File: src/rtl/goldschmidt_round_if.sv
// ---------------------------------------------------------------------------
// goldschmidt_round_if
//   Operand and result channels of the Goldschmidt finalisation stage.
//
//   Handshake rule, applies to both channels: a transfer happens on a rising
//   clk edge where valid and ready are both 1. A source holds valid and its
//   payload stable until that transfer. A sink may drive ready regardless of
//   valid.
//
//   Operand channel (upstream controller -> rounding stage)
//     in_valid, in_ready, op, q, r_sign, sign, rm
//   Result channel (rounding stage -> FP packing logic)
//     out_valid, out_ready, mant, exp_adj, inexact
//
//   Modports
//     master : upstream/downstream environment (drives operands, out_ready)
//     slave  : the rounding stage itself
// ---------------------------------------------------------------------------
interface goldschmidt_round_if #(
  parameter int LEADS = 2,
  parameter int WIDTH = 28,
  parameter int OUTW  = 24
);

  // operand channel
  logic                   in_valid;
  logic                   in_ready;
  logic [1:0]             op;
  logic [LEADS+WIDTH-1:0] q;
  logic                   r_sign;
  logic                   sign;
  logic [2:0]             rm;

  // result channel
  logic                   out_valid;
  logic                   out_ready;
  logic [OUTW-1:0]        mant;
  logic [2:0]             exp_adj;
  logic                   inexact;

  modport master (
    output in_valid, op, q, r_sign, sign, rm, out_ready,
    input  in_ready, out_valid, mant, exp_adj, inexact
  );

  modport slave (
    input  in_valid, op, q, r_sign, sign, rm, out_ready,
    output in_ready, out_valid, mant, exp_adj, inexact
  );

endinterface

File: src/rtl/goldschmidt_round.sv
// ---------------------------------------------------------------------------
// goldschmidt_round
//   Finalisation stage of the Goldschmidt divide/sqrt datapath. Captures the
//   raw iteration result, applies the one-ulp remainder correction for
//   division, normalises to a leading one, rounds to an OUTW-bit mantissa
//   and hands the result to the FP packing logic.
//
//   Pipeline of states: IDLE -> CORR -> NORM -> RND -> HOLD -> IDLE
//   An operand accepted in cycle 0 is presented (out_valid=1) in cycle 4.
//
//   Ports
//     clk       : clock
//     reset     : asynchronous, active-high reset
//     flush     : synchronous abort, returns the FSM to IDLE
//     bus       : operand/result channels (slave side)
//     state_dbg : current FSM state, for observation only
//
//   Parameters
//     LEADS : integer bits of q
//     WIDTH : fraction bits of q
//     OUTW  : output mantissa width including hidden bit (OUTW <= WIDTH-2)
// ---------------------------------------------------------------------------
module goldschmidt_round #(
  parameter int LEADS = 2,
  parameter int WIDTH = 28,
  parameter int OUTW  = 24
) (
  input  logic                 clk,
  input  logic                 reset,
  input  logic                 flush,
  goldschmidt_round_if.slave   bus,
  output logic [2:0]           state_dbg
);

  localparam int S = LEADS + WIDTH;  // total width of q
  localparam int L = WIDTH;          // index of the ones bit of q

  localparam logic [2:0] IDLE = 3'd0;
  localparam logic [2:0] CORR = 3'd1;
  localparam logic [2:0] NORM = 3'd2;
  localparam logic [2:0] RND  = 3'd3;
  localparam logic [2:0] HOLD = 3'd4;

  localparam logic [2:0] RM_RNE = 3'b000;
  localparam logic [2:0] RM_RZ  = 3'b001;
  localparam logic [2:0] RM_RDN = 3'b010;
  localparam logic [2:0] RM_RUP = 3'b011;
  localparam logic [2:0] RM_RMM = 3'b100;

  localparam logic [S-1:0]    Q_ONE     = {{(S-1){1'b0}}, 1'b1};
  localparam logic [OUTW-1:0] MANT_ONES = {OUTW{1'b1}};
  localparam logic [OUTW-1:0] MANT_MSB  = {1'b1, {(OUTW-1){1'b0}}};

  // -------------------------------------------------------------------------
  // FSM
  // -------------------------------------------------------------------------
  logic [2:0] state;
  logic [2:0] state_nx;

  always_comb begin
    state_nx = state;
    case (state)
      IDLE:    if (bus.in_valid)  state_nx = CORR;
      CORR:                       state_nx = NORM;
      NORM:                       state_nx = RND;
      RND:                        state_nx = HOLD;
      HOLD:    if (bus.out_ready) state_nx = IDLE;
      default:                    state_nx = IDLE;
    endcase
    // abort wins over every transition, including an accept in IDLE
    if (flush) state_nx = IDLE;
  end

  always_ff @(posedge clk or posedge reset) begin
    if (reset) state <= IDLE;
    else       state <= state_nx;
  end

  assign bus.in_ready  = (state == IDLE);
  assign bus.out_valid = (state == HOLD);
  assign state_dbg     = state;

  // -------------------------------------------------------------------------
  // Operand capture (IDLE)
  // -------------------------------------------------------------------------
  logic [S-1:0] q_r;
  logic         r_sign_r;
  logic [1:0]   op_r;
  logic         sign_r;
  logic [2:0]   rm_r;

  logic accept;
  assign accept = (state == IDLE) && bus.in_valid && !flush;

  always_ff @(posedge clk or posedge reset) begin
    if (reset) begin
      q_r      <= '0;
      r_sign_r <= 1'b0;
      op_r     <= 2'b00;
      sign_r   <= 1'b0;
      rm_r     <= 3'b000;
    end else if (accept) begin
      q_r      <= bus.q;
      r_sign_r <= bus.r_sign;
      op_r     <= bus.op;
      sign_r   <= bus.sign;
      rm_r     <= bus.rm;
    end
  end

  // -------------------------------------------------------------------------
  // Remainder correction (CORR)
  //   A positive remainder sign means q*d overshot n, so the quotient is one
  //   ulp too large. Sqrt results and a zero quotient are left untouched.
  // -------------------------------------------------------------------------
  logic [S-1:0] qc_r;
  logic         dec_r;
  logic         do_dec;

  assign do_dec = (op_r == 2'b00) && r_sign_r && (q_r != '0);

  always_ff @(posedge clk or posedge reset) begin
    if (reset) begin
      qc_r  <= '0;
      dec_r <= 1'b0;
    end else if (state == CORR) begin
      qc_r  <= do_dec ? (q_r - Q_ONE) : q_r;
      dec_r <= do_dec;
    end
  end

  // -------------------------------------------------------------------------
  // Normalisation (NORM)
  //   The leading one can only sit in one of three positions around the ones
  //   bit, so each candidate window is a fixed slice and a priority select
  //   picks one. OUTW <= WIDTH-2 keeps every sticky slice non-empty.
  // -------------------------------------------------------------------------
  logic [OUTW-1:0] win_hi, win_mid, win_lo;
  logic            g_hi, g_mid, g_lo;
  logic            s_hi, s_mid, s_lo;

  assign win_hi  = qc_r[L+1 -: OUTW];
  assign g_hi    = qc_r[L+1-OUTW];
  assign s_hi    = |qc_r[L-OUTW:0];

  assign win_mid = qc_r[L -: OUTW];
  assign g_mid   = qc_r[L-OUTW];
  assign s_mid   = |qc_r[L-OUTW-1:0];

  assign win_lo  = qc_r[L-1 -: OUTW];
  assign g_lo    = qc_r[L-1-OUTW];
  assign s_lo    = |qc_r[L-OUTW-2:0];

  logic [OUTW-1:0] win_nx;
  logic            g_nx;
  logic            s_nx;
  logic [2:0]      e_nx;

  always_comb begin
    win_nx = '0;
    g_nx   = 1'b0;
    s_nx   = 1'b0;
    e_nx   = 3'b000;
    if (qc_r[L+1]) begin
      win_nx = win_hi;
      g_nx   = g_hi;
      s_nx   = s_hi;
      e_nx   = 3'b001;
    end else if (qc_r[L]) begin
      win_nx = win_mid;
      g_nx   = g_mid;
      s_nx   = s_mid;
      e_nx   = 3'b000;
    end else if (qc_r[L-1]) begin
      win_nx = win_lo;
      g_nx   = g_lo;
      s_nx   = s_lo;
      e_nx   = 3'b111;  // -1
    end
    // no leading one in range: zero result, all fields stay 0
  end

  logic [OUTW-1:0] win_r;
  logic            g_r;
  logic            s_r;
  logic [2:0]      e_r;

  always_ff @(posedge clk or posedge reset) begin
    if (reset) begin
      win_r <= '0;
      g_r   <= 1'b0;
      s_r   <= 1'b0;
      e_r   <= 3'b000;
    end else if (state == NORM) begin
      win_r <= win_nx;
      g_r   <= g_nx;
      s_r   <= s_nx;
      e_r   <= e_nx;
    end
  end

  // -------------------------------------------------------------------------
  // Rounding (RND)
  // -------------------------------------------------------------------------
  logic roundup;

  always_comb begin
    roundup = 1'b0;
    case (rm_r)
      RM_RNE:  roundup = g_r & (s_r | win_r[0]);
      RM_RZ:   roundup = 1'b0;
      RM_RDN:  roundup = sign_r & (g_r | s_r);
      RM_RUP:  roundup = ~sign_r & (g_r | s_r);
      RM_RMM:  roundup = g_r;
      default: roundup = g_r & (s_r | win_r[0]);  // unused encodings round as RNE
    endcase
  end

  logic [OUTW-1:0] mant_nx;
  logic [2:0]      exp_nx;

  always_comb begin
    mant_nx = win_r + {{(OUTW-1){1'b0}}, roundup};
    exp_nx  = e_r;
    // rounding carried out of the window: renormalise to 1.000...
    if (roundup && (win_r == MANT_ONES)) begin
      mant_nx = MANT_MSB;
      exp_nx  = e_r + 3'd1;
    end
  end

  // Result registers keep their last values across a flush; only reset
  // clears them.
  logic [OUTW-1:0] mant_r;
  logic [2:0]      exp_adj_r;
  logic            inexact_r;

  always_ff @(posedge clk or posedge reset) begin
    if (reset) begin
      mant_r    <= '0;
      exp_adj_r <= 3'b000;
      inexact_r <= 1'b0;
    end else if ((state == RND) && !flush) begin
      mant_r    <= mant_nx;
      exp_adj_r <= exp_nx;
      inexact_r <= g_r | s_r | dec_r;
    end
  end

  assign bus.mant    = mant_r;
  assign bus.exp_adj = exp_adj_r;
  assign bus.inexact = inexact_r;

endmodule

File: src/flat_wrapper.sv
// flat-port wrapper written by rule: the top's interface ports become plain ports
module goldschmidt_round_flat 
#(
  parameter int LEADS = 2,
  parameter int WIDTH = 28,
  parameter int OUTW  = 24
)
  (clk, reset, flush, state_dbg, bus_in_valid, bus_op, bus_q, bus_r_sign, bus_sign, bus_rm, bus_out_ready, bus_in_ready, bus_out_valid, bus_mant, bus_exp_adj, bus_inexact);
  goldschmidt_round_if #(.LEADS(LEADS), .WIDTH(WIDTH), .OUTW(OUTW)) bus_i ();
  input  logic clk;
  input  logic reset;
  input  logic flush;
  output logic [2:0] state_dbg;
  input wire logic [$bits(bus_i.in_valid)-1:0] bus_in_valid;
  input wire logic [$bits(bus_i.op)-1:0] bus_op;
  input wire logic [$bits(bus_i.q)-1:0] bus_q;
  input wire logic [$bits(bus_i.r_sign)-1:0] bus_r_sign;
  input wire logic [$bits(bus_i.sign)-1:0] bus_sign;
  input wire logic [$bits(bus_i.rm)-1:0] bus_rm;
  input wire logic [$bits(bus_i.out_ready)-1:0] bus_out_ready;
  output wire logic [$bits(bus_i.in_ready)-1:0] bus_in_ready;
  output wire logic [$bits(bus_i.out_valid)-1:0] bus_out_valid;
  output wire logic [$bits(bus_i.mant)-1:0] bus_mant;
  output wire logic [$bits(bus_i.exp_adj)-1:0] bus_exp_adj;
  output wire logic [$bits(bus_i.inexact)-1:0] bus_inexact;
  assign bus_i.in_valid = bus_in_valid;
  assign bus_i.op = bus_op;
  assign bus_i.q = bus_q;
  assign bus_i.r_sign = bus_r_sign;
  assign bus_i.sign = bus_sign;
  assign bus_i.rm = bus_rm;
  assign bus_i.out_ready = bus_out_ready;
  assign bus_in_ready = bus_i.in_ready;
  assign bus_out_valid = bus_i.out_valid;
  assign bus_mant = bus_i.mant;
  assign bus_exp_adj = bus_i.exp_adj;
  assign bus_inexact = bus_i.inexact;
  goldschmidt_round #(.LEADS(LEADS), .WIDTH(WIDTH), .OUTW(OUTW)) u_core (.clk(clk), .reset(reset), .flush(flush), .bus(bus_i), .state_dbg(state_dbg));
endmodule
File: config.mk
export PLATFORM = ihp-sg13g2
export DESIGN_NAME = goldschmidt_round_flat
export DESIGN_NICKNAME = d
export VERILOG_FILES = /design/src/rtl/goldschmidt_round_if.sv /design/src/rtl/goldschmidt_round.sv /design/src/flat_wrapper.sv
export SDC_FILE = /design/constraint.sdc
export NUM_CORES = 1
export LEC_CHECK = 0
export BUFFER_PORTS_ARGS = -buffer_cell sg13g2_buf_1
export CORE_AREA = 18 18 132 247
export CTS_BUF_LIST = sg13g2_buf_16
export CTS_CLUSTER_SIZE = 7
export DETAILED_ROUTE_END_ITERATION = 10
export DIE_AREA = 0 0 150 265
export PLACE_DENSITY = 0.7
export SYNTH_ARGS = -nofsm -noshare
export SYNTH_HDL_FRONTEND = slang
export SYNTH_SLANG_ARGS = --single-unit
File: constraint.sdc
create_clock -name clk -period 3.4 [get_ports clk]
set_input_delay 0.51 -clock clk [delete_from_list [all_inputs] [get_ports clk]]
set_output_delay 0.51 -clock clk [all_outputs]
set_load 0.01 [all_outputs]
# Yosys cells after proc, flatten, opt, wreduce, memory -nomap -nowiden
# Cells that the tools add are included.
# word_totals
reg_bits,128
word_cells,70
# op_classes
n_addsub,3
n_eq_ne,11
muxes,20
n_bitwise,7
n_reduce_logical,14
# op_table
operator,count
24-bit 2-to-1 mux,4
30-bit 2-to-1 mux,1
30-bit nonzero test,1
30-bit by 1-bit subtractor with 30-bit output (second input constant),1
24-bit by 1-bit adder with 24-bit output,1
24-bit == test (second input constant),1
3-bit 2-to-1 mux,7
3-bit one-hot mux with 5 select lines,1
3-bit by 2-bit == test with 1-bit output (second input constant),4
3-bit by 1-bit == test with 1-bit output (second input constant),2
3-bit == test (second input constant),2
1-bit logical AND,6
1-bit 2-to-1 mux,6
3-bit != test (second input constant),2
5-bit OR reduction,1
1-bit one-hot mux with 4 select lines,1
4-bit OR reduction,1
3-bit by 1-bit adder with 3-bit output (second input constant),1
1-bit bitwise AND,3
3-bit zero test,1
1-bit OR,3
3-bit OR reduction,1
2-bit zero test,1
2-bit AND reduction,1
other kinds (2),2

# Depth between registers and ports, before layout
# Gate-level depths: netlist of run 1.
# depth
depth_word,5
ltp_mapped,8

# Worst setup path before layout of run 1
# No wires, ideal clock.
# synth_path
kind,input to register
from,in flush
to,reg u_core.q_r[4]
setup_time_ps,123
arrival_ps,1161
setup_slack_ps,2116
path_stages,5
path_cell_list,nor2_1 nand3_1 buf_2 buf_1 mux2_2
# synth_via
elab_chain_len,2
# synth_rtl
item,line_no,text
start: declaration,flat_wrapper.sv:12,input logic flush;
1-bit zero test,goldschmidt_round.sv:93,assign accept = (state == IDLE) && bus.in_valid && !flush;
1-bit logical AND,goldschmidt_round.sv:93,
end signal: assignment,goldschmidt_round.sv:103,q_r <= bus.q;
end: declaration,goldschmidt_round.sv:86,logic [S-1:0] q_r;
# No other way between the ends.
# A chain may end at the register's enable or synchronous reset.

# Worst setup path in the final report of run 1
# layout_path
from,reg u_core.q_r[20]
to,reg u_core.qc_r[23]
# layout_via
elab_chain_len,3
elab_cells_between_ends,4
# layout_rtl
item,line_no,text
branches (longest 2 deep; another with 30-bit by 1-bit subtractor with 30-bit output),-,
30-bit 2-to-1 mux (*),goldschmidt_round.sv:127,qc_r <= do_dec ? (q_r - Q_ONE) : q_r;
end signal: assignment,goldschmidt_round.sv:127,
end: declaration,goldschmidt_round.sv:116,logic [S-1:0] qc_r;
# Mark *: on every way between the ends.

==> impl_metrics.env, run 1 <==
export IMPL_hold_path_class="reg2reg"
export IMPL_clock_latency_ns=0.28
export IMPL_tns_ns=0
export IMPL_cp_required_ns=3.55
export IMPL_n_fill_cell=1332
export IMPL_dr_wl_metal3_um=7810
export IMPL_initial_core_util=0.490
export IMPL_numCtsBuffers=49
export IMPL_cp_end_kind="flop"
export IMPL_critPathLaunch="u_core.q_r[20]"
export IMPL_peakVddDrop_mv=5.50
export IMPL_clock_skew_ns=0.00459
export IMPL_synth_seq_cells=127
export IMPL_reg2reg_from="u_core.q_r[20]"
export IMPL_status="finished, violations left"
export IMPL_ios=75
export IMPL_synth_cells=768
export IMPL_yosysSeqAreaShare=0.492
export IMPL_dp_cells=860
export IMPL_fin_crit_ns=1.75
export IMPL_portBuffers=74
export IMPL_yosysMostFrequentCell="dfrbpq_1"
export IMPL_ys_warn_count=1
export IMPL_globalplace_congestion=0.511
export IMPL_drc_errors=0
export IMPL_rr_worst_depth=7
export IMPL_firstDrtPassIters=4
export IMPL_yosys_area_top_type="dfrbpq_1"
export IMPL_ant_nets=0
export IMPL_antenna_cells=0
export IMPL_avgSynthCellArea_um2=16.5
export IMPL_clock_sinks=127
export IMPL_r2r_slack_ns=1.65
export IMPL_overflow=0
export IMPL_root_buffer="buf_16"
export IMPL_cts_setup_buffers=0
export IMPL_reg2reg_to="u_core.qc_r[23]"
export IMPL_areaGrowthSynthToFinish_pct=21.9
export IMPL_htree_levels=5
export IMPL_grt_pass1_wl_um=36800
export IMPL_final_cells=910
export IMPL_cts_tree="done"
export IMPL_synthTopCellsByCount="dfrbpq_1, nand2_1, o21ai_1"
export IMPL_taps=0
export IMPL_rsz0062_at_grt="false"
export IMPL_drive_gt1_frac=0.0725
export IMPL_crit_path_max_fanout=7
export IMPL_power_leakage_uw=0.766
export IMPL_worst_slew_pin_slew_ns=0.346
export IMPL_fin_crit_sh=0.515
export IMPL_synthTopCellsByArea="dfrbpq_1, mux2_1, o21ai_1"
export IMPL_relSlewSlack=0.862
export IMPL_slew_violations=0
export IMPL_synth_top_area_frac=0.492
export IMPL_holdBufCountCts=0
export IMPL_chipWidth_um=150
export IMPL_grt_usage=0.0799
export IMPL_grt_max_degree=17
export IMPL_worstSetupPathType="reg2reg"
export IMPL_synth_main_ff_cell="dfrbpq_1"
export IMPL_clockBufferDepth=3
export IMPL_fin_nets=953
export IMPL_routedLengthmetal2_um=13000
export IMPL_wl_metal4_um=1920
export IMPL_violations="fanout limit"
export IMPL_fp_dieH_um=265
export IMPL_cts_resized=0
export IMPL_drv_fanout=1
export IMPL_grt_pass1_vias=5706
export IMPL_grt_antenna_before_repair=0
export IMPL_drt_iter0_drc=423
export IMPL_wirelength_um=22700
export IMPL_dp_hpwl_um=17700
export IMPL_mappedNetlistArea_mm2=0.0126
export IMPL_via_per_inst=6.64
export IMPL_fp_coreArea_mm2=0.0258
export IMPL_startpoint_type="flop"
export IMPL_clkTransAtPathRegs_ns=0.02
export IMPL_vias=6041
export IMPL_wl_per_cell_um=25.0
export IMPL_hold_viol=0
export IMPL_power_density_mw_per_mm2=436
export IMPL_arrival_ns=1.90
export IMPL_crit_end="u_core.qc_r[23]"
export IMPL_setup_viol=0
export IMPL_row_count=60
export IMPL_ys_types=38
export IMPL_syn_nets=810
export IMPL_maxCapViolCount=0
export IMPL_fmax_mhz=571
export IMPL_dieArea_mm2=0.0398
critical path: stages (launching register included):
cell,delay [ns]
dfrbpq_1,0.21
nor4_1,0.31
nand4_1,0.38
nor2_2,0.16
buf_1,0.19
buf_1,0.18
or3_1,0.13
nand3_1,0.07
layer usage:
layer   share of wire  GRT usage  vias up
Metal1              -          -     3110
Metal5        0.00018          0        -
Metal4          0.085    0.00951        4
Metal3           0.34     0.0966      240
Metal2           0.57      0.228     2687
cells by family after synthesis:
logic type / synth area share
AND/OR/NAND/NOR: 0.250
flip-flops: 0.492
AO/OA/AOI/OAI: 0.119
XOR/XNOR: 0.0184
buffers and inverters: 0.0540
multiplexers: 0.0662
how the worst min path moves through the flow:
stage	startpoint	end	slack, ns	depth (start not counted)
after detailed placement	u_core.bus.mant[2]	u_core.bus.mant[2]	0.27	2
after global routing	u_core.bus.mant[16]	u_core.bus.mant[16]	0.30	2
after CTS	u_core.bus.mant[2]	u_core.bus.mant[2]	0.28	2
final	u_core.bus.mant[4]	u_core.bus.mant[4]	0.28	2
after floorplan	u_core.dec_r	u_core.dec_r	0.26	2
after global placement	u_core.bus.mant[4]	u_core.bus.mant[4]	0.27	2
placed cells by master (no fill, tap or decap), drive strengths merged:
cell type | synthesis | routed
and4 | 3 | 3
nor2b | 4 | 4
or4 | 16 | 16
nor2 | 30 | 30
and3 | 8 | 8
nor3 | 14 | 14
a21oi | 57 | 57
xor2 | 11 | 11
or2 | 7 | 7
a21o | 9 | 9
nand3 | 74 | 74
nand4 | 22 | 22
o21ai | 83 | 83
or3 | 5 | 5
nand2 | 99 | 99
inv | 21 | 22
nand2b | 7 | 7
and2 | 30 | 30
buf | 61 | 202
dfrbpq | 127 | 127
mux2 | 46 | 46
nand3b | 5 | 5
xnor2 | 5 | 5
a22oi | 8 | 8
nor4 | 14 | 14
a221oi | 2 | 2
state kept, by name, summed over array words and instances (netlist names), 3 cells and up:
register,count
u_core.bus.exp_adj,3
u_core.rm_r,3
u_core.q_r,30
u_core.win_r,24
u_core.qc_r,30
u_core.state_dbg,3
u_core.bus.mant,24
through the flow:
step / worst slack (ns) / instance area, um^2 / hold slack [ns] / power (uW) / utilization
2_1_floorplan: 0.510 / 12600 / 0.263 / 3670 / -
3_3_place_gp: 1.58 / 13200 / 0.272 / 3930 / 0.511
3_5_place_dp: 1.55 / 13200 / 0.275 / 3980 / 0.511
4_1_cts: 1.65 / 15400 / 0.280 / 6750 / 0.597
5_1_grt: 1.46 / 15400 / 0.298 / 7000 / 0.597
6_report: 1.65 / 15400 / 0.277 / 6720 / 0.597
cell type report:
cell class,instances,area [um^2],share of cell area
clock buffer,49,2220,0.144
clock inverter,1,5.44,0.000353
inverter,21,114,0.00742
multi-input combinational,559,5740,0.372
sequential,127,6220,0.404
timing repair buffer,153,1110,0.0721
report_power, final:
part | switching (uW) | internal, uW
clock | 654 | 2080
combinational | 513 | 405
sequential | 332 | 2730
Note: power is estimated with default switching activity, not from simulation.
==> run 2, diff against run 1 <==
Settings changed: PLACE_DENSITY 0.7 to 0.73.
Clock period 3.4 ns to 1.5 ns, I/O delays scaled along.
==> run 2 against run 1 <==
The flow still finishes with violations (fanout limit); die area stayed put; worst setup slack worse by 1.6 ns; maximum frequency is 24% higher; total power is 130% higher; wire length is 0.11% higher; highest routed layer is now Metal4.
==> impl_metrics.env, run 2 (synthesis results as in run 1) <==
export IMPL_drt_iter0_drc=407
export IMPL_dp_hpwl_um=17300
export IMPL_wl_per_cell_um=23.9
export IMPL_clock_sinks=127
export IMPL_dp_cells=901
export IMPL_drc_errors=0
export IMPL_tns_ns=0
export IMPL_via_per_inst=6.34
export IMPL_fp_dieH_um=265
export IMPL_layout_commonest_cell="buf_1"
export IMPL_overflow=0
export IMPL_clock_skew_ns=0.0118
export IMPL_grt_usage=0.0799
export IMPL_numCtsBuffers=49
export IMPL_initial_core_util=0.490
export IMPL_fmax_mhz=710
export IMPL_grt_antenna_before_repair=0
export IMPL_maxCapViolCount=0
export IMPL_wirelength_um=22700
export IMPL_final_cells=951
export IMPL_regArea_mm2=0.00622
export IMPL_ant_nets=0
export IMPL_portBuffers=74
export IMPL_cp_end_kind="flop"
export IMPL_taps=0
export IMPL_cts_resized=0
export IMPL_worstSetupPathType="reg2reg"
export IMPL_n_fill_cell=1338
export IMPL_antenna_cells=0
export IMPL_row_count=60
export IMPL_root_buffer="buf_16"
export IMPL_grt_max_degree=17
export IMPL_ios=75
export IMPL_cp_required_ns=1.66
export IMPL_top_regs="u_core.q_r x30, u_core.qc_r x30"
export IMPL_fin_nets=994
export IMPL_power_density_mw_per_mm2=964
export IMPL_power_leakage_uw=0.740
export IMPL_drv_fanout=1
export IMPL_cts_tree="done"
export IMPL_fin_crit_sh=0.939
export IMPL_multi_input_area_mm2=0.00575
export IMPL_crit_path_max_fanout=7
export IMPL_cts_setup_buffers=0
export IMPL_clkTransAtPathRegs_ns=0.02
export IMPL_htree_levels=5
export IMPL_drive_gt1_frac=0.0988
export IMPL_clockBufferDepth=3
export IMPL_fp_coreArea_mm2=0.0258
export IMPL_peakVddDrop_mv=15.2
export IMPL_final_cell_mix="buf_1, dfrbpq_1, nand2_1, o21ai_1, nand3_1"
export IMPL_firstDrtPassIters=4
export IMPL_holdBufCountCts=0
export IMPL_fin_crit_ns=1.41
export IMPL_grt_pass1_wl_um=36500
export IMPL_relSlewSlack=0.864
export IMPL_grt_pass1_vias=5634
export IMPL_violations="fanout limit"
export IMPL_vias=6028
export IMPL_status="finished, violations left"
export IMPL_globalplace_congestion=0.481
export IMPL_dieArea_mm2=0.0398
export IMPL_areaGrowthSynthToFinish_pct=25.4
export IMPL_clock_latency_ns=0.28
export IMPL_startpoint_type="flop"
export IMPL_setup_viol=0
export IMPL_hold_path_class="in2reg"
export IMPL_arrival_ns=1.57
export IMPL_worst_slew_pin_slew_ns=0.340
export IMPL_rsz0062_at_grt="false"
export IMPL_slew_violations=0
export IMPL_chipWidth_um=150
export IMPL_hold_viol=0
==> run 2: cell types whose count changed in the layout (fill, tap and decap cells not counted), sizes merged <==
cell and delta:
buf +41
==> run 2: report_power, final <==
group	internal [uW]	switching, uW
sequential	6180	713
combinational	974	1180
clock	4720	1500
==> run 2: per-stage QoR <==
stage	utilization	instance area (um^2)	hold slack, ns	power, uW	worst slack [ns]
global placement	0.527	13600	0.271	9000	0.113
CTS	0.614	15800	0.104	15400	0.0588
floorplan	-	12600	0.263	8300	0.349
finish	0.614	15900	0.132	15300	0.0909
global route	0.614	15900	0.0930	15900	0.00154
detailed placement	0.528	13600	0.274	9070	0.106
==> run 2: critical path, cell delays in order, from the launching register on <==
cell      delay, ns
dfrbpq_1       0.23
nor4_2         0.29
nand2_2        0.21
nor4_1         0.33
a21o_1         0.18
nand3_1        0.06
==> run 2: final cells by class <==
| type | instances | area share |
|---|---|---|
| repair buffers | 194 | 0.0969 |
| clock buffers | 49 | 0.140 |
| multi-input cells | 559 | 0.362 |
| flip-flops and latches | 127 | 0.392 |
| clock inverters | 1 | 0.000343 |
| inverters | 21 | 0.00755 |
==> run 2: final timing paths <==
check | cells after the start | end | start | slack, ns
max | 5 | u_core.qc_r[21] | u_core.q_r[4] | 0.09
min | 2 | u_core.q_r[17] | bus_q[17] | 0.13
max reg2reg | 5 | u_core.qc_r[21] | u_core.q_r[4] | 0.09
min reg2reg | 2 | u_core.bus.mant[10] | u_core.bus.mant[10] | 0.27
max in group asynchronous | 4 | u_core.win_r[2] | reset | 0.85
min in group asynchronous | 2 | u_core.win_r[17] | reset | 0.19
==> run 2: routing by layer <==
metal / GRT usage / vias to the layer above / wire length (um) / part of all wire
Metal4: 0.00373 / 0 / 1440 / 0.063
Metal2: 0.228 / 2626 / 13200 / 0.58
Metal3: 0.101 / 205 / 8120 / 0.36
Metal5: 0 / - / 0 / 0
Metal1: - / 3197 / - / -
==> run 3, diff against run 2 <==
Settings changed: PLACE_DENSITY 0.73 to 0.74.
==> run 3 against run 2 <==
Via count grew 0.46%; worst setup slack improved by 0.0044 ns; critical path depth is 3 higher; total power barely moved; largest power group unchanged; wire length is 0.85% lower; the run still ends with fanout limit unresolved.
==> impl_metrics.env, run 3 (synthesis results as in run 1) <==
export IMPL_status="finished, violations left"
export IMPL_violations="fanout limit"
export IMPL_top_regs="u_core.q_r x30, u_core.qc_r x30"
export IMPL_cp_required_ns=1.66
export IMPL_grt_max_degree=17
export IMPL_ios=75
export IMPL_drt_iter0_drc=403
export IMPL_clockBufferDepth=3
export IMPL_fin_crit_sh=0.936
export IMPL_drv_fanout=1
export IMPL_setup_viol=0
export IMPL_ant_nets=0
export IMPL_initial_core_util=0.490
export IMPL_wl_per_cell_um=23.7
export IMPL_hold_viol=0
export IMPL_wl_metal4_um=1590
export IMPL_holdBufCountCts=0
export IMPL_power_density_mw_per_mm2=964
export IMPL_arrival_ns=1.57
export IMPL_dp_hpwl_um=17300
export IMPL_drc_errors=0
export IMPL_antenna_cells=0
export IMPL_worstSetupPathType="reg2reg"
export IMPL_placed_area_mm2=0.0136
export IMPL_numCtsBuffers=49
export IMPL_chipWidth_um=150
export IMPL_fin_crit_ns=1.40
export IMPL_row_count=60
export IMPL_areaGrowthSynthToFinish_pct=25.3
export IMPL_drive_gt1_frac=0.0988
export IMPL_htree_levels=5
export IMPL_dr_wl_metal3_um=7910
export IMPL_wirelength_um=22500
export IMPL_startpoint_type="flop"
export IMPL_total_power_uw=15300
export IMPL_slew_violations=0
export IMPL_n_fill_cell=1306
export IMPL_peakVddDrop_mv=8.41
export IMPL_layout_commonest_cell="buf_1"
export IMPL_fmax_mhz=712
export IMPL_timing_final_ws_setup_ns=0.0953
export IMPL_fp_coreArea_mm2=0.0258
export IMPL_power_leakage_uw=0.744
export IMPL_portBuffers=74
export IMPL_final_cell_area_mm2=0.0158
export IMPL_relSlewSlack=0.857
export IMPL_clock_sinks=127
export IMPL_maxCapViolCount=0
export IMPL_cp_end_kind="flop"
export IMPL_crit_path_max_fanout=8
export IMPL_via_per_inst=6.37
export IMPL_taps=0
export IMPL_fp_dieH_um=265
export IMPL_vias=6056
export IMPL_cts_tree="done"
export IMPL_clock_latency_ns=0.28
export IMPL_firstDrtPassIters=4
export IMPL_clock_skew_ns=0.00409
export IMPL_grt_pass1_wl_um=36000
export IMPL_fin_nets=994
export IMPL_worst_slew_pin_slew_ns=0.359
export IMPL_clkTransAtPathRegs_ns=0.02
export IMPL_tns_ns=0
export IMPL_hold_path_class="in2reg"
export IMPL_globalplace_congestion=0.479
export IMPL_dieArea_mm2=0.0398
export IMPL_overflow=0
export IMPL_grt_pass1_vias=5663
export IMPL_routed_top_layer="Metal5"
export IMPL_rsz0062_at_grt="false"
export IMPL_routedLengthmetal2_um=13000
export IMPL_final_cell_mix="buf_1, dfrbpq_1, nand2_1, o21ai_1, nand3_1"
export IMPL_grt_usage=0.0791
export IMPL_root_buffer="buf_16"
export IMPL_post_place_ws_ns=0.0388
export IMPL_grt_antenna_before_repair=0
[run 3: report_power, final]
part / switching (uW) / internal [uW] / total (uW)
clock: 1490 / 4720 / 6210
combinational: 1200 / 971 / 2170
sequential: 695 / 6180 / 6880
[run 3: what timing repair did]
item | 4_1_cts | 5_1_grt
gates resized for setup | 0 | 2
setup buffers | 0 | 1
endpoints found under the setup margin | 0 | 22
[run 3: stage by stage]
stage / instances / utilization / hold WS, ns
floorplan: 768 / - / 0.263
global placement: 900 / 0.526 / 0.272
detailed placement: 900 / 0.526 / 0.275
CTS: 950 / 0.613 / 0.0942
global route: 951 / 0.614 / 0.0921
finish: 951 / 0.614 / 0.131
[run 3: metal layers]
| metal | vias to the layer above | global-route usage |
|---|---|---|
| Metal5 | - | 0 |
| Metal4 | 3 | 0.00600 |
| Metal3 | 210 | 0.0955 |
| Metal2 | 2655 | 0.229 |
| Metal1 | 3188 | - |
[run 3: critical path: stages (launching register included)]
cell and delay, ns:
dfrbpq_1 0.22, nor4_2 0.25, nand4_1 0.16, buf_1 0.16, nor2_2 0.17, buf_8 0.13
buf_1 0.08, o21ai_1 0.08, nand3_1 0.04
[run 3: final cells by class]
class | instances | area (um^2) | area share
sequential | 127 | 6220 | 0.393
timing repair buffer | 194 | 1520 | 0.0961
clock inverter | 1 | 5.44 | 0.000344
multi-input combinational | 559 | 5750 | 0.363
clock buffer | 49 | 2220 | 0.140
inverter | 21 | 120 | 0.00756
[run 3: worst paths after layout]
path	slack, ns	start	end	cells after the start
min in group asynchronous	0.31	reset	u_core.win_r[15]	3
max in group asynchronous	0.87	reset	u_core.bus.mant[0]	4
max	0.1	u_core.q_r[17]	u_core.qc_r[22]	8
min	0.13	bus_r_sign	u_core.r_sign_r	2
max reg2reg	0.1	u_core.q_r[17]	u_core.qc_r[22]	8
min reg2reg	0.28	u_core.bus.mant[8]	u_core.bus.mant[8]	2
